**src/rtl/token_scheduler_fsm_pkg.sv**
```systemverilog
// Shared token-engine definitions: layer-type encodings, scheduler states,
// default lane count and counter widths.
package token_scheduler_fsm_pkg;

    localparam int NUM_COL_DEFAULT = 32;
    localparam int PREHEAT_CNT_W   = 6;
    localparam int TILE_CNT_W      = 16;

    typedef enum logic [1:0] {
        LT_POINTWISE = 2'd0,
        LT_DEPTHWISE = 2'd1,
        LT_STANDARD  = 2'd2,
        LT_LINEAR    = 2'd3
    } layer_type_e;

    typedef enum logic [2:0] {
        ST_IDLE        = 3'd0,
        ST_PREHEAT     = 3'd1,
        ST_NORMAL_LOOP = 3'd2,
        ST_DRAIN       = 3'd3,
        ST_DONE        = 3'd4
    } sched_state_e;

    // A first pass has no partial sums yet, and depthwise layers never
    // accumulate across input channels, so both skip the ipsum FIFOs.
    function automatic logic ipsum_exempt(input logic first_pass, input layer_type_e layer_type);
        return first_pass || (layer_type == LT_DEPTHWISE);
    endfunction

endpackage

```
**src/rtl/token_scheduler_fsm_if.sv**
```systemverilog
// Per-lane FIFO status flags and pop/push strobes between the scheduler
// (master) and the FIFO bank (slave).
interface token_scheduler_fsm_if
    import token_scheduler_fsm_pkg::*;
#(
    parameter int NUM_COL = NUM_COL_DEFAULT
);

    logic [NUM_COL-1:0] ifmap_fifo_empty_i;
    logic [NUM_COL-1:0] ipsum_fifo_empty_i;
    logic [NUM_COL-1:0] opsum_fifo_afull_i;
    logic [NUM_COL-1:0] ifmap_fifo_pop_matrix_o;
    logic [NUM_COL-1:0] ipsum_fifo_pop_matrix_o;
    logic [NUM_COL-1:0] opsum_fifo_push_matrix_o;

    modport master (
        input  ifmap_fifo_empty_i,
        input  ipsum_fifo_empty_i,
        input  opsum_fifo_afull_i,
        output ifmap_fifo_pop_matrix_o,
        output ipsum_fifo_pop_matrix_o,
        output opsum_fifo_push_matrix_o
    );

    modport slave (
        output ifmap_fifo_empty_i,
        output ipsum_fifo_empty_i,
        output opsum_fifo_afull_i,
        input  ifmap_fifo_pop_matrix_o,
        input  ipsum_fifo_pop_matrix_o,
        input  opsum_fifo_push_matrix_o
    );

endinterface

```
**src/rtl/token_scheduler_fsm_preheat_lane_counter.sv**
```systemverilog
// One lane of the preheat phase: counts ifmap pops up to the preheat depth
// and reports when the lane has nothing left to preload.
module preheat_lane_counter
    import token_scheduler_fsm_pkg::*;
#(
    parameter int PREHEAT_DEPTH = 32
) (
    input  logic clk,
    input  logic rst_n,
    input  logic clear_i,
    input  logic active_i,
    input  logic col_en_i,
    input  logic fifo_empty_i,
    output logic pop_o,
    output logic lane_done_o
);

    localparam logic [PREHEAT_CNT_W-1:0] DEPTH = PREHEAT_CNT_W'(PREHEAT_DEPTH);

    logic [PREHEAT_CNT_W-1:0] cnt_q, cnt_d;

    // Pop whenever the lane is enabled, has data and still owes preheat tokens.
    always_comb begin
        pop_o = active_i && col_en_i && !fifo_empty_i && (cnt_q < DEPTH);
        cnt_d = cnt_q;
        if (clear_i) begin
            cnt_d = '0;
        end else if (pop_o) begin
            cnt_d = cnt_q + 1'b1;
        end
    end

    // Disabled lanes never hold up the exit from preheat.
    assign lane_done_o = !col_en_i || (cnt_q == DEPTH);

    // Pop counter register.
    always_ff @(posedge clk or negedge rst_n) begin
        if (!rst_n) begin
            cnt_q <= '0;
        end else begin
            cnt_q <= cnt_d;
        end
    end

endmodule

```
**src/rtl/token_scheduler_fsm.sv**
```systemverilog
// Token scheduler: preloads ifmap tokens into every active PE column, then
// issues lock-step beats across all active lanes, and reports completion.
module token_scheduler_fsm
    import token_scheduler_fsm_pkg::*;
#(
    parameter int NUM_COL       = NUM_COL_DEFAULT,
    parameter int PREHEAT_DEPTH = 32
) (
    input  logic                  clk,
    input  logic                  rst_n,
    input  logic                  start_i,
    input  logic [1:0]            layer_type_i,
    input  logic [TILE_CNT_W-1:0] cfg_num_tiles_i,
    input  logic [NUM_COL-1:0]    cfg_col_en_i,
    input  logic                  cfg_first_pass_i,
    token_scheduler_fsm_if.master fifo_if,
    output logic                  preheat_state_o,
    output logic                  normal_loop_state_o,
    output logic                  busy_o,
    output logic                  done_o
);

    sched_state_e          state_q, state_d;
    layer_type_e           layer_type_q, layer_type_d;
    logic [TILE_CNT_W-1:0] tiles_q, tiles_d;
    logic [TILE_CNT_W-1:0] beat_cnt_q, beat_cnt_d;
    logic [NUM_COL-1:0]    col_en_q, col_en_d;
    logic                  first_pass_q, first_pass_d;
    logic [NUM_COL-1:0]    push_q, push_d;

    logic [NUM_COL-1:0]    lane_pop;
    logic [NUM_COL-1:0]    lane_done;
    logic [NUM_COL-1:0]    lane_ok;
    logic [NUM_COL-1:0]    beat_mask;
    logic                  clear_cnt;
    logic                  ipsum_skip;
    logic                  beat;

    for (genvar c = 0; c < NUM_COL; c++) begin : g_lane
        preheat_lane_counter #(
            .PREHEAT_DEPTH (PREHEAT_DEPTH)
        ) u_lane (
            .clk          (clk),
            .rst_n        (rst_n),
            .clear_i      (clear_cnt),
            .active_i     (state_q == ST_PREHEAT),
            .col_en_i     (col_en_q[c]),
            .fifo_empty_i (fifo_if.ifmap_fifo_empty_i[c]),
            .pop_o        (lane_pop[c]),
            .lane_done_o  (lane_done[c])
        );
    end

    // A beat needs every enabled lane ready at once so lanes never drift apart.
    always_comb begin
        ipsum_skip = ipsum_exempt(first_pass_q, layer_type_q);
        lane_ok    = ~col_en_q | (~fifo_if.ifmap_fifo_empty_i
                                  & ({NUM_COL{ipsum_skip}} | ~fifo_if.ipsum_fifo_empty_i)
                                  & ~fifo_if.opsum_fifo_afull_i);
        beat       = (state_q == ST_NORMAL_LOOP) && (&lane_ok);
        beat_mask  = beat ? col_en_q : '0;
        push_d     = beat_mask;
    end

    // Next-state logic, config capture at start and beat counting.
    always_comb begin
        state_d      = state_q;
        layer_type_d = layer_type_q;
        tiles_d      = tiles_q;
        col_en_d     = col_en_q;
        first_pass_d = first_pass_q;
        beat_cnt_d   = beat_cnt_q;
        clear_cnt    = 1'b0;
        case (state_q)
            ST_IDLE: begin
                if (start_i) begin
                    layer_type_d = layer_type_e'(layer_type_i);
                    tiles_d      = cfg_num_tiles_i;
                    col_en_d     = cfg_col_en_i;
                    first_pass_d = cfg_first_pass_i;
                    beat_cnt_d   = '0;
                    clear_cnt    = 1'b1;
                    state_d      = ST_PREHEAT;
                end
            end
            ST_PREHEAT: begin
                if (&lane_done) begin
                    state_d = (tiles_q != '0) ? ST_NORMAL_LOOP : ST_DRAIN;
                end
            end
            ST_NORMAL_LOOP: begin
                if (beat) begin
                    beat_cnt_d = beat_cnt_q + 1'b1;
                    if (beat_cnt_d == tiles_q) begin
                        state_d = ST_DRAIN;
                    end
                end
            end
            ST_DRAIN: state_d = ST_DONE;
            ST_DONE:  state_d = ST_IDLE;
            default:  state_d = ST_IDLE;
        endcase
    end

    // State, latched configuration and registered opsum push mask.
    always_ff @(posedge clk or negedge rst_n) begin
        if (!rst_n) begin
            state_q      <= ST_IDLE;
            layer_type_q <= LT_POINTWISE;
            tiles_q      <= '0;
            col_en_q     <= '0;
            first_pass_q <= 1'b0;
            beat_cnt_q   <= '0;
            push_q       <= '0;
        end else begin
            state_q      <= state_d;
            layer_type_q <= layer_type_d;
            tiles_q      <= tiles_d;
            col_en_q     <= col_en_d;
            first_pass_q <= first_pass_d;
            beat_cnt_q   <= beat_cnt_d;
            push_q       <= push_d;
        end
    end

    // Phase flags decode only the registered state, so FIFO flags cannot glitch them.
    always_comb begin
        preheat_state_o                  = (state_q == ST_PREHEAT);
        normal_loop_state_o              = (state_q == ST_NORMAL_LOOP);
        busy_o                           = (state_q != ST_IDLE);
        done_o                           = (state_q == ST_DONE);
        fifo_if.ifmap_fifo_pop_matrix_o  = lane_pop | beat_mask;
        fifo_if.ipsum_fifo_pop_matrix_o  = ipsum_skip ? '0 : beat_mask;
        fifo_if.opsum_fifo_push_matrix_o = push_q;
    end

endmodule

```
**src/flat_wrapper.sv**
```systemverilog
// flat-port wrapper written by rule: the top's interface ports become plain ports
module token_scheduler_fsm_flat import token_scheduler_fsm_pkg::*;
#(
    parameter int NUM_COL       = NUM_COL_DEFAULT,
    parameter int PREHEAT_DEPTH = 32
)
  (clk, rst_n, start_i, layer_type_i, cfg_num_tiles_i, cfg_col_en_i, cfg_first_pass_i, preheat_state_o, normal_loop_state_o, busy_o, done_o, fifo_if_ifmap_fifo_empty_i, fifo_if_ipsum_fifo_empty_i, fifo_if_opsum_fifo_afull_i, fifo_if_ifmap_fifo_pop_matrix_o, fifo_if_ipsum_fifo_pop_matrix_o, fifo_if_opsum_fifo_push_matrix_o);
  token_scheduler_fsm_if #(.NUM_COL(NUM_COL)) fifo_if_i ();
  input  logic clk;
  input  logic rst_n;
  input  logic start_i;
  input  logic [1:0] layer_type_i;
  input  logic [TILE_CNT_W-1:0] cfg_num_tiles_i;
  input  logic [NUM_COL-1:0] cfg_col_en_i;
  input  logic cfg_first_pass_i;
  output logic preheat_state_o;
  output logic normal_loop_state_o;
  output logic busy_o;
  output logic done_o;
  input wire logic [$bits(fifo_if_i.ifmap_fifo_empty_i)-1:0] fifo_if_ifmap_fifo_empty_i;
  input wire logic [$bits(fifo_if_i.ipsum_fifo_empty_i)-1:0] fifo_if_ipsum_fifo_empty_i;
  input wire logic [$bits(fifo_if_i.opsum_fifo_afull_i)-1:0] fifo_if_opsum_fifo_afull_i;
  output wire logic [$bits(fifo_if_i.ifmap_fifo_pop_matrix_o)-1:0] fifo_if_ifmap_fifo_pop_matrix_o;
  output wire logic [$bits(fifo_if_i.ipsum_fifo_pop_matrix_o)-1:0] fifo_if_ipsum_fifo_pop_matrix_o;
  output wire logic [$bits(fifo_if_i.opsum_fifo_push_matrix_o)-1:0] fifo_if_opsum_fifo_push_matrix_o;
  assign fifo_if_i.ifmap_fifo_empty_i = fifo_if_ifmap_fifo_empty_i;
  assign fifo_if_i.ipsum_fifo_empty_i = fifo_if_ipsum_fifo_empty_i;
  assign fifo_if_i.opsum_fifo_afull_i = fifo_if_opsum_fifo_afull_i;
  assign fifo_if_ifmap_fifo_pop_matrix_o = fifo_if_i.ifmap_fifo_pop_matrix_o;
  assign fifo_if_ipsum_fifo_pop_matrix_o = fifo_if_i.ipsum_fifo_pop_matrix_o;
  assign fifo_if_opsum_fifo_push_matrix_o = fifo_if_i.opsum_fifo_push_matrix_o;
  token_scheduler_fsm #(.NUM_COL(NUM_COL), .PREHEAT_DEPTH(PREHEAT_DEPTH)) u_core (.clk(clk), .rst_n(rst_n), .start_i(start_i), .layer_type_i(layer_type_i), .cfg_num_tiles_i(cfg_num_tiles_i), .cfg_col_en_i(cfg_col_en_i), .cfg_first_pass_i(cfg_first_pass_i), .fifo_if(fifo_if_i), .preheat_state_o(preheat_state_o), .normal_loop_state_o(normal_loop_state_o), .busy_o(busy_o), .done_o(done_o));
endmodule
```
**config.mk**
```make
export PLATFORM = ihp-sg13g2
export DESIGN_NAME = token_scheduler_fsm_flat
export DESIGN_NICKNAME = d
export VERILOG_FILES = /design/src/rtl/token_scheduler_fsm_pkg.sv /design/src/rtl/token_scheduler_fsm_if.sv /design/src/rtl/token_scheduler_fsm_preheat_lane_counter.sv /design/src/rtl/token_scheduler_fsm.sv /design/src/flat_wrapper.sv
export SDC_FILE = /design/constraint.sdc
export NUM_CORES = 1
export LEC_CHECK = 0
export BUFFER_PORTS_ARGS = -buffer_cell sg13g2_buf_2
export CAP_MARGIN = 10
export CELL_PAD_IN_SITES_DETAIL_PLACEMENT = 1
export CELL_PAD_IN_SITES_GLOBAL_PLACEMENT = 1
export CORE_MARGIN = 30
export CORE_UTILIZATION = 46
export CTS_CLUSTER_DIAMETER = 80
export DETAILED_ROUTE_END_ITERATION = 16
export PLACE_DENSITY = 0.81
export SYNTH_ARGS = -nofsm -noshare
export SYNTH_HDL_FRONTEND = slang
export SYNTH_SLANG_ARGS = --single-unit
```
**constraint.sdc**
```tcl
create_clock -name clk -period 1.95 [get_ports clk]
set_input_delay 0.39 -clock clk [delete_from_list [all_inputs] [get_ports clk]]
set_output_delay 0.39 -clock clk [all_outputs]
set_load 0.01 [all_outputs]
```
**ihp-sg13g2_excerpts/config.mk**
```make
# Some lines of ihp-sg13g2/config.mk
# A value set with ?= is a default, which the design's own settings replace.
export DONT_USE_CELLS += \
sg13g2_lgcp_1 \
sg13g2_sighold \
sg13g2_slgcp_1 \
sg13g2_dfrbp_2
export IO_PLACER_V ?= Metal2
export IO_PLACER_H ?= Metal3
export CORE_MARGIN ?= 17.5
export PLACE_DENSITY ?= 0.65
export MIN_ROUTING_LAYER    ?= Metal2
export MAX_ROUTING_LAYER    ?= Metal5
```
**ihp-sg13g2_excerpts/tech.lef**
```lef
# Some lines of ihp-sg13g2/lef/sg13g2_tech.lef
LAYER Metal1
  TYPE ROUTING ;
  DIRECTION HORIZONTAL ;
  PITCH 0.42 ;
  WIDTH 0.16 ;
END Metal1
LAYER Metal2
  TYPE ROUTING ;
  DIRECTION VERTICAL ;
  PITCH 0.48 ;
  WIDTH 0.20 ;
END Metal2
LAYER Metal3
  TYPE ROUTING ;
  DIRECTION HORIZONTAL ;
  PITCH 0.42 ;
  WIDTH 0.20 ;
END Metal3
LAYER Metal4
  TYPE ROUTING ;
  DIRECTION VERTICAL ;
  PITCH 0.48 ;
  WIDTH 0.20 ;
END Metal4
LAYER Metal5
  TYPE ROUTING ;
  DIRECTION HORIZONTAL ;
  PITCH 0.42 ;
  WIDTH 0.20 ;
END Metal5
# Some lines of ihp-sg13g2/lef/sg13g2_stdcell.lef
SITE CoreSite
  CLASS CORE ;
  SIZE 0.48 BY 3.78 ;
END CoreSite
```
**ihp-sg13g2_excerpts/setRC.tcl**
```tcl
# Some lines of ihp-sg13g2/setRC.tcl
# Resistance in kohm and capacitance in pF, per um of wire. Final timing uses extracted values instead.
set_layer_rc -layer Metal2 -resistance 2.53519E-03 -capacitance 1.69121E-04
set_layer_rc -layer Metal3 -resistance 1.54329E-03 -capacitance 1.82832E-04
set_layer_rc -layer Metal4 -resistance 6.31424E-04 -capacitance 1.66454E-04
set_layer_rc -layer Metal5 -resistance 6.84051E-04 -capacitance 8.57431E-05
set_wire_rc -signal -resistance 2.07259E-03 -capacitance 1.73072E-04
set_wire_rc -clock -resistance 2.48603E-03 -capacitance 1.44812E-04
```
**ihp-sg13g2_excerpts/cells.lib**
```liberty
/* An excerpt, not the whole library; the values are those that the flow read. It holds, for a
   selection of cell families, the type with the most instances after synthesis of the first run. It
   also covers part of the worst setup path after layout of the first run. Some of that path's arcs
   have their delay table, with only the index points near the path's slews and loads. Other cells,
   attributes and tables are omitted. */
/* ihp-sg13g2/lib/sg13g2_stdcell_typ_1p20V_25C.lib */
library (sg13g2_stdcell_typ_1p20V_25C) {
  delay_model : table_lookup;
  capacitive_load_unit (1,pf);
  leakage_power_unit : "1pW";
  time_unit : "1ns";
  voltage_unit : "1V";
  nom_temperature : 25;
  nom_voltage : 1.2;
  operating_conditions (sg13g2_stdcell_typ_1p20V_25C) {
    process : 1;
    temperature : 25;
    voltage : 1.2;
  }
  lu_table_template (TIMING_DELAY_7x7ds1) {
    variable_1 : input_net_transition;
    variable_2 : total_output_net_capacitance;
  }
  cell (sg13g2_buf_1) {
    area : 7.2576;
    pin (X) {
      direction : "output";
      function : "A";
      max_capacitance : 0.3;
      timing () {
        related_pin : "A";
        timing_sense : positive_unate;
        timing_type : combinational;
        cell_fall (TIMING_DELAY_7x7ds1) {
          index_1 ("0.0186, 0.0966");
          index_2 ("0.001, 0.0234");
          values ( \
            "0.0526983, 0.107891", \
            "0.0854813, 0.142136" \
          );
        }
      }
    }
    pin (A) {
      direction : "input";
      capacitance : 0.00226339;
      rise_capacitance : 0.00229273;
      fall_capacitance : 0.00223405;
    }
  }
  cell (sg13g2_dfrbpq_1) {
    area : 48.9888;
    cell_leakage_power : 510.516;
    pin (Q) {
      direction : "output";
      function : "IQ";
      max_capacitance : 0.3;
    }
    pin (CLK) {
      direction : "input";
      capacitance : 0.00276968;
      rise_capacitance : 0.00296935;
      fall_capacitance : 0.00253673;
    }
    pin (D) {
      direction : "input";
      capacitance : 0.00141962;
      rise_capacitance : 0.00140953;
      fall_capacitance : 0.00142972;
    }
    pin (RESET_B) {
      direction : "input";
      capacitance : 0.00508666;
      rise_capacitance : 0.00509659;
      fall_capacitance : 0.00507838;
    }
    ff (IQ,IQN) {
      clear : "RESET_B'";
      clocked_on : "CLK";
      next_state : "D";
    }
  }
  cell (sg13g2_inv_1) {
    area : 5.4432;
    cell_leakage_power : 63.0032;
    pin (Y) {
      direction : "output";
      function : "!(A)";
      max_capacitance : 0.3;
    }
    pin (A) {
      direction : "input";
      capacitance : 0.00286745;
      rise_capacitance : 0.0029192;
      fall_capacitance : 0.00281571;
    }
  }
  cell (sg13g2_nand3_1) {
    area : 9.072;
    pin (Y) {
      direction : "output";
      function : "!(A*B*C)";
      max_capacitance : 0.3;
      timing () {
        related_pin : "C";
        timing_sense : negative_unate;
        timing_type : combinational;
        cell_fall (TIMING_DELAY_7x7ds1) {
          index_1 ("0.0186, 0.0966");
          index_2 ("0.001, 0.0234, 0.039");
          values ( \
            "0.0571511, 0.192513, 0.285443", \
            "0.0828929, 0.223763, 0.317191" \
          );
        }
      }
    }
    pin (A) {
      direction : "input";
      capacitance : 0.00287977;
      rise_capacitance : 0.00291574;
      fall_capacitance : 0.0028438;
    }
    pin (B) {
      direction : "input";
      capacitance : 0.00300949;
      rise_capacitance : 0.00311491;
      fall_capacitance : 0.00290407;
    }
    pin (C) {
      direction : "input";
      capacitance : 0.00297917;
      rise_capacitance : 0.00310025;
      fall_capacitance : 0.00285809;
    }
  }
  cell (sg13g2_nor2_1) {
    area : 7.2576;
    cell_leakage_power : 82.9235;
    pin (Y) {
      direction : "output";
      function : "!(A+B)";
      max_capacitance : 0.3;
    }
    pin (A) {
      direction : "input";
      capacitance : 0.00304068;
      rise_capacitance : 0.00301218;
      fall_capacitance : 0.00306918;
    }
    pin (B) {
      direction : "input";
      capacitance : 0.00291906;
      rise_capacitance : 0.00299277;
      fall_capacitance : 0.00284534;
    }
  }
  cell (sg13g2_nor3_2) {
    area : 16.3296;
    pin (Y) {
      direction : "output";
      function : "!(A+B+C)";
      max_capacitance : 0.6;
      timing () {
        related_pin : "C";
        timing_sense : negative_unate;
        timing_type : combinational;
        cell_rise (TIMING_DELAY_7x7ds1) {
          index_1 ("0.0186, 0.0966, 0.174");
          index_2 ("0.001, 0.0468");
          values ( \
            "0.0462979, 0.253526", \
            "0.0695274, 0.282839", \
            "0.0837911, 0.313448" \
          );
        }
      }
    }
    pin (A) {
      direction : "input";
      capacitance : 0.00575969;
      rise_capacitance : 0.00569391;
      fall_capacitance : 0.00582547;
    }
    pin (B) {
      direction : "input";
      capacitance : 0.0057518;
      rise_capacitance : 0.00575015;
      fall_capacitance : 0.00575344;
    }
    pin (C) {
      direction : "input";
      capacitance : 0.00557185;
      rise_capacitance : 0.00574315;
      fall_capacitance : 0.00540054;
    }
  }
  cell (sg13g2_o21ai_1) {
    area : 9.072;
    pin (Y) {
      direction : "output";
      function : "!((A1+A2)*B1)";
      max_capacitance : 0.3;
      timing () {
        related_pin : "A1";
        timing_sense : negative_unate;
        timing_type : combinational;
        cell_rise (TIMING_DELAY_7x7ds1) {
          index_1 ("0.0186, 0.0966");
          index_2 ("0.001, 0.0234");
          values ( \
            "0.0668415, 0.223627", \
            "0.0953483, 0.256032" \
          );
        }
      }
    }
    pin (A1) {
      direction : "input";
      capacitance : 0.00337155;
      rise_capacitance : 0.00346418;
      fall_capacitance : 0.00327892;
    }
    pin (A2) {
      direction : "input";
      capacitance : 0.0033406;
      rise_capacitance : 0.00352754;
      fall_capacitance : 0.00315366;
    }
    pin (B1) {
      direction : "input";
      capacitance : 0.00320963;
      rise_capacitance : 0.00329962;
      fall_capacitance : 0.00311964;
    }
  }
  cell (sg13g2_or2_1) {
    area : 9.072;
    pin (X) {
      direction : "output";
      function : "(A+B)";
      max_capacitance : 0.3;
      timing () {
        related_pin : "A";
        timing_sense : positive_unate;
        timing_type : combinational;
        cell_rise (TIMING_DELAY_7x7ds1) {
          index_1 ("0.0966, 0.174");
          index_2 ("0.001, 0.0234, 0.039");
          values ( \
            "0.0935304, 0.160028, 0.203514", \
            "0.117497, 0.184864, 0.228309" \
          );
        }
      }
    }
    pin (A) {
      direction : "input";
      capacitance : 0.00246875;
      rise_capacitance : 0.0024593;
      fall_capacitance : 0.00247819;
    }
    pin (B) {
      direction : "input";
      capacitance : 0.00229712;
      rise_capacitance : 0.00234896;
      fall_capacitance : 0.00224527;
    }
  }
  cell (sg13g2_xnor2_1) {
    area : 14.5152;
    cell_leakage_power : 194.767;
    pin (Y) {
      direction : "output";
      function : "!(A^B)";
      max_capacitance : 0.3;
    }
    pin (A) {
      direction : "input";
      capacitance : 0.00562179;
      rise_capacitance : 0.00565498;
      fall_capacitance : 0.0055886;
    }
    pin (B) {
      direction : "input";
      capacitance : 0.00508831;
      rise_capacitance : 0.00510961;
      fall_capacitance : 0.00506701;
    }
  }
}
```
# The excerpt's cells in the synthesized netlist of the first run
synth_cell_usage:
  columns: ["lib_cell", "count", "total_area_um2"]
  rows:
  - ["dfrbpq_1", 294, 14402.7]
  - ["nor2_1", 227, 1647.5]
  - ["xnor2_1", 107, 1553.1]
  - ["inv_1", 93, 506.2]
  - ["o21ai_1", 69, 626.0]
  - ["nand3_1", 53, 480.8]
  - ["buf_1", 47, 341.1]
  - ["or2_1", 26, 235.9]
  - ["nor3_2", 9, 147.0]
  - ["types not in the excerpt (28)", 598, 6741.4]
  - ["total", 1523, 26681.6]

# Cell delays on the worst setup path of the routed design of the first run
# With extracted wires. A load is pins plus wire; the timer also models wire resistance, so a delay can differ from the table's value at that load.
layout_path_start:
  path_kind: "input-to-output"
  input_arrival_ns: 0.3900
layout_path_arcs:
  columns: ["lib_cell", "pins", "edges", "input_wire_delay_ns", "in_slew_ns", "fanout", "load_pF", "arc_delay_ns"]
  rows:
  - ["buf_2", "A->X", "fall->fall", 0.0002, 0.0003, 1, 0.0069, 0.0604]
  - ["o21ai_1", "A1->Y", "fall->rise", 0.0001, 0.0230, 1, 0.0222, 0.2170]
  - ["buf_2", "A->X", "rise->rise", 0.0007, 0.2452, 2, 0.0140, 0.1549]
  - ["nand3_1", "C->Y", "rise->fall", 0.0001, 0.0472, 1, 0.0073, 0.1051]
  - ["nor3_1", "B->Y", "fall->rise", 0.0001, 0.0890, 1, 0.0054, 0.1338]
  - ["nand4_1", "D->Y", "rise->fall", 0.0000, 0.1086, 2, 0.0064, 0.1554]
  - ["buf_2", "A->X", "fall->fall", 0.0000, 0.1223, 2, 0.0128, 0.1216]
  - ["buf_1", "A->X", "fall->fall", 0.0001, 0.0349, 2, 0.0061, 0.0723]
  - ["buf_2", "A->X", "fall->fall", 0.0000, 0.0287, 1, 0.0138, 0.0829]
  - ["buf_8", "A->X", "fall->fall", 0.0003, 0.0335, 5, 0.0610, 0.0903]
  - ["buf_16", "A->X", "fall->fall", 0.0022, 0.0378, 5, 0.0396, 0.0789]
  - ["nor3_2", "C->Y", "fall->rise", 0.0011, 0.0237, 2, 0.0103, 0.0899]
  - ["or2_1", "A->X", "rise->rise", 0.0002, 0.0992, 1, 0.0050, 0.1061]
  - ["buf_2", "A->X", "rise->rise", 0.0001, 0.0405, 1, 0.0149, 0.0878]
layout_path_end:
  arrival_time_ns: 1.9518
  t_required_ns: 1.5600
  setup_slack_ns: -0.3918

==> run metrics, run 1 <==
root buf cell=buf_8; count leader, synth=dfrbpq_1; worst hold path class=in2reg; Leak=about 1500 nW; Post-Route WL=approximately 78 mm; num rows=63; Fmax=427 MHz; ANT cells=0; Seq cells post-synth=294; Initial Util=between 40% and 50%; post-route setup slack=-0.392 ns; most used cell, CP=buf_2; Synth Instances=about 1500; status=complete, but fails checks; Seq/Total Area, Yosys=54.0%; Finished Core Util=59.2%; area leader, netlist=dfrbpq_1; CTS tree=done; max-fanout violation count=0; dpl hpwl=59.8 mm; Vias=13600; Cell Area, Placed=between 30000 and 40000 sq um; CTS Buf Count=47; Fill cells=3644; final hold violation count=0; RSZ-0062 raised after global routing=yes; Area contributors post-synth=dfrbpq_1 (54%), nor2_1 (6.2%), xnor2_1 (5.8%); Setup crit end kind=primary output; worst-margin pin slew=0.376 ns; WP buf/inv=8; clock slew at reported path FFs=0.02 ns; final worst path period share=120%; CP Max Fanout=5; first-pass GRT wire length=111 mm; ys flop type=dfrbpq_1; Distinct cells, synth=37; vias in the first global route=13900; synthesized area per cell=17.5 sq um; Worst path top cell family by delay=buffers and inverters; Worst-Skew Late Latency=0.31 ns; pwr/cell area=609 nW/um^2; Worst path slowest cell=o21ai_1; Total GRT Usage=10.8%; drt first pass iters=5; Longest Clk Path Bufs=3; CTS Hold Buffers Added=0; initial antenna violation count=0; GR Overflow Total=0; Metal4 WL=approximately 4.3 mm; Port-buffer cells=roughly 250; Tapcells=0; Metal3 WL=30.3 mm; Warnings, synthesis=1; Die Area=90500 sq um; Yosys top cell area share=54.0%; Metal2 Routed Length=43.0 mm; post-route cell area=33900 sq um; crit path kind=in2out; Core ar.=57300 sq um; Die Ht=301 um; P&R area growth vs syn=27.1%; Data required, critical path=approximately 1.6 ns; nets=2238; Worst slew margin=85.0%; share of post-route cells with drive strength above 1=22.9%; Finish-stage setup viols=65; Final Skew=0.0123 ns; DIE WIDTH=301 um; Remaining DRCs=0; Vias/cell=about 6.5; Max Cap Violations=0; Final GP Congestion=0.567; Net Count, Synth=1673; # IOs=250; Final Slew Violations=0; antenna-violating nets left=0; WL/cell=37.1 um; Syn Std Cell Area=26700 sq um; CP Cell Sequence=buf_2 > o21ai_1 > buf_2 > nand3_1 > nor3_1 > nand4_1 > buf_2 > buf_1 > buf_2 > buf_8 > buf_16 > nor3_2 > or2_1 > buf_2; clk sinks=about 300; WP data arrival=1.95 ns; crit-path max cell delay=between 0.2 and 0.25 ns; peak supply drop=11.1 mV; crit path time final=2.34 ns; largest net degree at the start of global routing=9; H-tree depth=3; synth cell count leaders=dfrbpq_1 (294), nor2_1 (227), xnor2_1 (107); CP Launch Type=input pin; 1st-iter DRT viols=899; failing checks=negative setup slack
[cell type report]
type / count / area (sq um) / share of cell area [%]
clock buffers: 50 / 2070 / 6.11
clock inverters: 3 / 20.0 / 0.0589
flip-flops and latches: 294 / 14400 / 42.5
repair buffers: 594 / 5680 / 16.7
inverters: 94 / 513 / 1.51
multi-input cells: 1057 / 11200 / 33.0
[power breakdown]
group	internal [W]	switching [W]
registers	0.0103	0.00105
clock network	0.00339	0.00185
logic	0.00186	0.00219
[per-stage QoR]
stage               total power, W  worst slack [ns]  TNS [ns]  hold slack (ns)  instances
floorplan                   0.0133            0.0785         0            0.276       1523
global placement            0.0149            -0.402    -18.96            0.294       1982
finish                      0.0207            -0.392    -20.42            0.242       2092
global route                0.0214            -0.519    -28.20            0.198       2092
CTS                         0.0205            -0.343    -18.84            0.209       2093
detailed placement          0.0151            -0.379    -20.54            0.297       1982
[path summary, 6_finish.rpt]
kind | from | to | slack (ns) | depth (start not counted)
worst max-delay path | fifo_if_opsum_fifo_afull_i[2] | fifo_if_ifmap_fifo_pop_matrix_o[13] | -0.39 | 14
worst min-delay path | cfg_col_en_i[25] | u_core.col_en_q[25] | 0.24 | 3
worst max register to register | u_core.col_en_q[8] | u_core.fifo_if.opsum_fifo_push_matrix_o[24] | -0.33 | 21
worst min register to register | u_core.g_lane[10].u_lane.cnt_q[5] | u_core.g_lane[10].u_lane.cnt_q[5] | 0.30 | 2
max in group asynchronous | rst_n | u_core.g_lane[29].u_lane.cnt_q[2] | 0.95 | 5
min in group asynchronous | rst_n | u_core.g_lane[2].u_lane.cnt_q[0] | 0.39 | 2
[sequential cells by signal (all words and copies together) (netlist names)]
| name | cells |
|---|---|
| u_core.layer_type_q | 2 |
| u_core.g_lane.u_lane.cnt_q | 192 |
| u_core.col_en_q | 32 |
| u_core.beat_cnt_q | 16 |
| u_core.first_pass_q | 1 |
| u_core.tiles_q | 16 |
| u_core.state_q | 3 |
| u_core.fifo_if.opsum_fifo_push_matrix_o | 32 |
[kinds of logic (layout without fill, tap and decap cells)]
| logic type | count (synthesis) | after routing | synth area share (%) |
|---|---|---|---|
| mux | 26 | 26 | 1.77 |
| flops | 294 | 294 | 54.0 |
| simple gates | 690 | 690 | 23.7 |
| compound gates | 160 | 160 | 5.81 |
| buf+inv | 172 | 741 | 4.86 |
| xor+xnor | 181 | 181 | 9.85 |
[what timing repair did]
item,in CTS,in global routing
gates cloned,0,0
pin swaps,32,21
endpoints found under the setup margin,68,81
resized for setup,71,38
setup buffers,58,21
[metal layers]
layer	share of wire (%)	global-route usage [%]	vias to the layer above
Metal4	5.5	1.01	0
Metal3	39	15.1	483
Metal5	0	0	-
Metal2	55	28.8	6630
Metal1	-	-	6534
[worst register-to-register path, stage by stage, from the launching register on]
cell and delay [ns]:
dfrbpq_1 0.20, o21ai_1 0.09, buf_2 0.14, nand4_1 0.18
nor4_2 0.15, nand4_1 0.13, buf_2 0.12, buf_8 0.08
buf_16 0.08, nor3_2 0.13, buf_2 0.12, buf_2 0.07
buf_1 0.06, buf_1 0.06, buf_2 0.07, buf_2 0.07
buf_2 0.07, buf_2 0.07, buf_1 0.06, buf_1 0.07
buf_1 0.07, buf_1 0.07
[cells in the final DEF (no fill, tap or decap), drive strengths merged]
master  count
xor2       74
a21o        4
mux2       26
nand3      53
xnor2     107
a21oi      56
nor2b      19
a22oi      25
inv        97
or3         1
and4       12
nor2      228
or2        26
nand4      58
and2       50
dfrbpq    294
nand2b     14
buf       644
nand2      85
nor3       47
nor4       72
o21ai      69
or4         5
a221oi      6
and3       12
nand3b      8
Note: power is estimated with default switching activity, not from simulation.
==> run 2: changes to the inputs <==
--- a/config.mk
+++ b/config.mk
@@ -9,11 +9,12 @@
 export CAP_MARGIN = 10
 export CELL_PAD_IN_SITES_DETAIL_PLACEMENT = 1
 export CELL_PAD_IN_SITES_GLOBAL_PLACEMENT = 1
-export CORE_MARGIN = 30
+export CORE_MARGIN = 35
 export CORE_UTILIZATION = 46
 export CTS_CLUSTER_DIAMETER = 80
 export DETAILED_ROUTE_END_ITERATION = 16
 export PLACE_DENSITY = 0.81
+export RECOVER_POWER = 50
 export SYNTH_ARGS = -nofsm -noshare
 export SYNTH_HDL_FRONTEND = slang
 export SYNTH_SLANG_ARGS = --single-unit
==> run metrics, run 2 (same netlist as run 1, synthesis figures left out) <==
status=complete, but fails checks; failing checks=negative setup slack; DIE WIDTH=~310 um; final worst path period share=123%; most frequent cells in the layout=dfrbpq_1 (286), buf_1 (273), buf_2 (267); Vias=13200; Final Skew=0.0175 ns; final hold violation count=0; post-route setup slack=-0.458 ns; Cell Area, Placed=30700 sq um; root buf cell=buf_8; ANT cells=0; initial antenna violation count=0; share of post-route cells with drive strength above 1=a little over a fifth; largest net degree at the start of global routing=9; Port-buffer cells=249; max reg flops=192; Finish-stage setup viols=64; clock slew at reported path FFs=roughly 0.030 ns; max-fanout violation count=0; Worst-Skew Late Latency=0.31 ns; Post-Route WL=75.7 mm; RR Startpoint=u_core.col_en_q[23]; WP data arrival=between 2 and 2.5 ns; Remaining DRCs=0; sequential cell area=~14000 sq um; Fmax=415 MHz; Leak=1430 nW; CP Max Fanout=8; hold depth=3; antenna-violating nets left=0; CP Launch Point=fifo_if_ifmap_fifo_empty_i[23]; GR Overflow Total=0; CTS Buf Count=47; num rows=62; crit path kind=in2out; worst slack at placement=-0.606 ns; pwr/cell area=roughly 600 nW/um^2; CP Launch Type=input pin; drt first pass iters=4; Min Hold Slack=0.245 ns; P&R area growth vs syn=26.0%; nets=2223; crit path time final=2.41 ns; vias in the first global route=13700; first-pass GRT wire length=108 mm; RSZ-0062 raised after global routing=yes; dpl hpwl=between 60 and 70 mm; commonest non-fill, non-tap cell in the layout=dfrbpq_1; Core ar.=56400 sq um; 1st-iter DRT viols=790; peak supply drop=9.25 mV; multi-input logic area=approximately 11000 sq um; Worst slew margin=86.7%; worst-margin pin slew=0.333 ns; Initial Util=47.3%; # IOs=250; H-tree depth=3; Fill cells=3650; Setup crit end kind=primary output; Total Power=0.0206 W; worst hold path class=in2reg; Longest Clk Path Bufs=3; Die Area=96600 sq um; Data required, critical path=1.56 ns; CTS Hold Buffers Added=0; Vias/cell=6.34; Biggest register=u_core.g_lane.u_lane.cnt_q; Reg2Reg Depth=13; Die Ht=311 um; Tapcells=0; Final GP Congestion=~0.56; post-route cell area=33600 sq um; WL/cell=36.4 um; Final Slew Violations=0; CTS tree=done; Max Cap Violations=0; Total GRT Usage=9.77%; min-delay src=cfg_col_en_i[15]; clk sinks=294
run 2: cell types whose count changed in the layout (fill, tap and decap cells not counted), sizes merged:
| cell | previous run | this run |
|---|---|---|
| inv | 97 | 95 |
| buf | 644 | 630 |
run 2: worst paths after layout:
path	endpoint	slack, ns
min reg2reg	u_core.g_lane[13].u_lane.cnt_q[5]	0.30
max in group asynchronous	u_core.g_lane[21].u_lane.cnt_q[3]	0.65
min	u_core.col_en_q[15]	0.24
max reg2reg	u_core.beat_cnt_q[7]	0.06
min in group asynchronous	u_core.g_lane[13].u_lane.cnt_q[0]	0.41
max	fifo_if_ifmap_fifo_pop_matrix_o[20]	-0.46
run 2: through the flow:
step / cells / utilization [%] / TNS (ns)
after floorplan: 1523 / - / 0
after global placement: 1997 / 54.5 / -23.49
after detailed placement: 1997 / 54.5 / -38.27
after CTS: 2061 / 59.3 / -23.49
after global routing: 2076 / 59.6 / -31.73
final: 2076 / 59.6 / -25.72
run 2: layer usage:
metal | share of wire, % | global-route usage [%] | wire length (um)
Metal2 | 57 | 25.9 | 42900
Metal5 | 0.032 | 0 | 24
Metal3 | 40 | 14.1 | 30100
Metal4 | 3.4 | 0.281 | 2600
run 2: what timing repair did:
action,4_1_cts,5_1_grt
gates resized for setup,69,26
pin swaps,25,10
setup buffers,13,18
endpoints found under the setup margin,75,76
run 2: layout make-up:
cell class | instances | share of cell area [%]
inverter | 94 | 1.53
sequential | 294 | 42.9
clock buffer | 51 | 6.24
clock inverter | 1 | 0.0216
timing repair buffer | 579 | 15.9
multi-input combinational | 1057 | 33.4
run 2: where the power goes:
group / switching (W) / internal, W
Combinational: 0.00216 / 0.00181
Sequential: 0.00105 / 0.0103
Clock: 0.00182 / 0.00342
Total: 0.00503 / 0.0155
run 2: worst max-delay path, cell delays in order:
cell and delay, ns:
buf_2 0.07, o21ai_1 0.13, buf_2 0.15, nand4_1 0.19, nor4_2 0.21, nand4_1 0.18, buf_1 0.13, buf_8 0.09
buf_4 0.08, buf_16 0.08, nor3_2 0.11, nand2b_1 0.10, buf_2 0.10
==> run 3: changes to the inputs <==
==> constraint.sdc (replaced) <==
create_clock -name clk -period 2.7 [get_ports clk]
set_input_delay 0.54 -clock clk [delete_from_list [all_inputs] [get_ports clk]]
set_output_delay 0.54 -clock clk [all_outputs]
set_load 0.01 [all_outputs]
==> run metrics, run 3 (same netlist as run 1, synthesis figures left out) <==
Longest Clk Path Bufs=3; worst-margin pin slew=approximately 0.56 ns; Biggest register=u_core.g_lane.u_lane.cnt_q; crit path kind=in2out; worst hold path class=reg2reg; CP Launch Point=fifo_if_ifmap_fifo_empty_i[23]; Port-buffer cells=around 250; Vias=~12000; Vias/cell=6.45; Tapcells=0; Worst Hold End=u_core.g_lane[26].u_lane.cnt_q[5]; Initial Util=47.3%; RR Startpoint=u_core.col_en_q[9]; peak supply drop=just over 6 mV; H-tree depth=3; pwr/cell area=approximately 460 nW/um^2; most frequent cells in the layout=dfrbpq_1 (291), nor2_1 (226), buf_2 (226); status=complete, no violations; Fill cells=3674; WP data arrival=2.12 ns; Remaining DRCs=0; r2r setup slk=0.37 ns; hold depth=2; num rows=62; CP Launch Type=input pin; GR Overflow Total=0; crit path time final=2.66 ns; 1st-iter DRT viols=743; P&R area growth vs syn=18.8%; largest net degree at the start of global routing=9; Reg2Reg Depth=19; Core ar.=roughly 56000 sq um; CTS tree=done; RSZ-0062 raised after global routing=yes; DIE WIDTH=about 310 um; Cell Area, Placed=just under 30000 sq um; nets=approximately 2100; Max Cap Violations=0; max reg flops=192; Final Skew=0.0139 ns; Cells after DPL=1854; final hold violation count=0; Total GRT Usage=9.48%; Finish-stage setup viols=0; min-delay src=u_core.g_lane[26].u_lane.cnt_q[5]; final worst path period share=98.3%; Post-Layout Cell Count=1921; max-fanout violation count=0; antenna-violating nets left=0; Worst slew margin=77.6%; CTS Buf Count=47; commonest non-fill, non-tap cell in the layout=dfrbpq_1; ANT cells=0; r2r endpoint=u_core.beat_cnt_q[12]; Final Slew Violations=0; clock slew at reported path FFs=0.03 ns; # IOs=250; worst slack at placement=-0.124 ns; CTS Hold Buffers Added=0; Fmax=377 MHz; Die Area=slightly below 100000 sq um; Total Power=0.0145 W; Data required, critical path=2.16 ns; share of post-route cells with drive strength above 1=17.7%; CP Max Fanout=8; Post-Route WL=72.1 mm; Leak=1540 nW; Worst-Skew Late Latency=0.31 ns; vias in the first global route=around 13000; dpl hpwl=58.8 mm; clk sinks=approximately 300; drt first pass iters=4; Setup crit end kind=primary output; post-route cell area=31700 sq um; post-route setup slack=0.0449 ns; root buf cell=buf_8; initial antenna violation count=0; Final GP Congestion=about 0.56; first-pass GRT wire length=105 mm; Die Ht=slightly above 300 um; WL/cell=around 38 um
[run 3: worst max-delay path by stage]
stage / endpoint / slack (ns)
2_1_floorplan: fifo_if_ipsum_fifo_pop_matrix_o[10] / 0.53
3_3_place_gp: fifo_if_ifmap_fifo_pop_matrix_o[5] / -0.04
3_5_place_dp: fifo_if_ifmap_fifo_pop_matrix_o[18] / -0.12
4_1_cts: fifo_if_ifmap_fifo_pop_matrix_o[18] / 0.008
5_1_grt: fifo_if_ifmap_fifo_pop_matrix_o[22] / -0.07
6_report: fifo_if_ipsum_fifo_pop_matrix_o[4] / 0.04
[run 3: area by class of cell]
| type | instances | area (sq um) | share of cell area [%] |
|---|---|---|---|
| inverters | 94 | 513 | 1.62 |
| clock inverters | 3 | 23.6 | 0.0744 |
| clock buffers | 50 | 2050 | 6.47 |
| repair buffers | 423 | 3640 | 11.5 |
| flip-flops and latches | 294 | 14400 | 45.4 |
| multi-input cells | 1057 | 11100 | 34.9 |
[run 3: stage by stage]
stage	utilization, %	hold WS [ns]	TNS (ns)
2_1_floorplan	-	0.276	0
3_3_place_gp	52.3	0.294	-0.352
3_5_place_dp	52.3	0.292	-1.11
4_1_cts	56.0	0.300	0
5_1_grt	56.3	0.327	-1.25
6_report	56.3	0.300	0
[run 3: repair_timing]
action / CTS / global route
setup buffers: 1 / 13
pin swaps: 2 / 8
gates cloned: 0 / 0
setup endpoints to repair: 24 / 60
resized for setup: 3 / 30
[run 3: where the power goes]
group | switching [W] | internal, W | total, W
registers | 0.000797 | 0.00744 | 0.00824
logic | 0.00138 | 0.00109 | 0.00248
clock network | 0.00131 | 0.00242 | 0.00373
total | 0.00349 | 0.0110 | 0.0145
[run 3: worst max-delay path, cell delays in order]
cell and delay [ns]:
buf_2 0.06, o21ai_1 0.09, buf_1 0.16, nand4_1 0.19, nor4_2 0.19, nand4_1 0.21, nor2_2 0.13, and2_2 0.17
buf_8 0.11, buf_8 0.07, and2_1 0.09, buf_2 0.10
[run 3: routing by layer]
metal	wire, um	GRT usage [%]	up-vias
Metal5	0	0	-
Metal4	1870	0.0476	0
Metal3	29400	13.9	245
Metal2	40900	25.1	5945
Metal1	-	-	6198
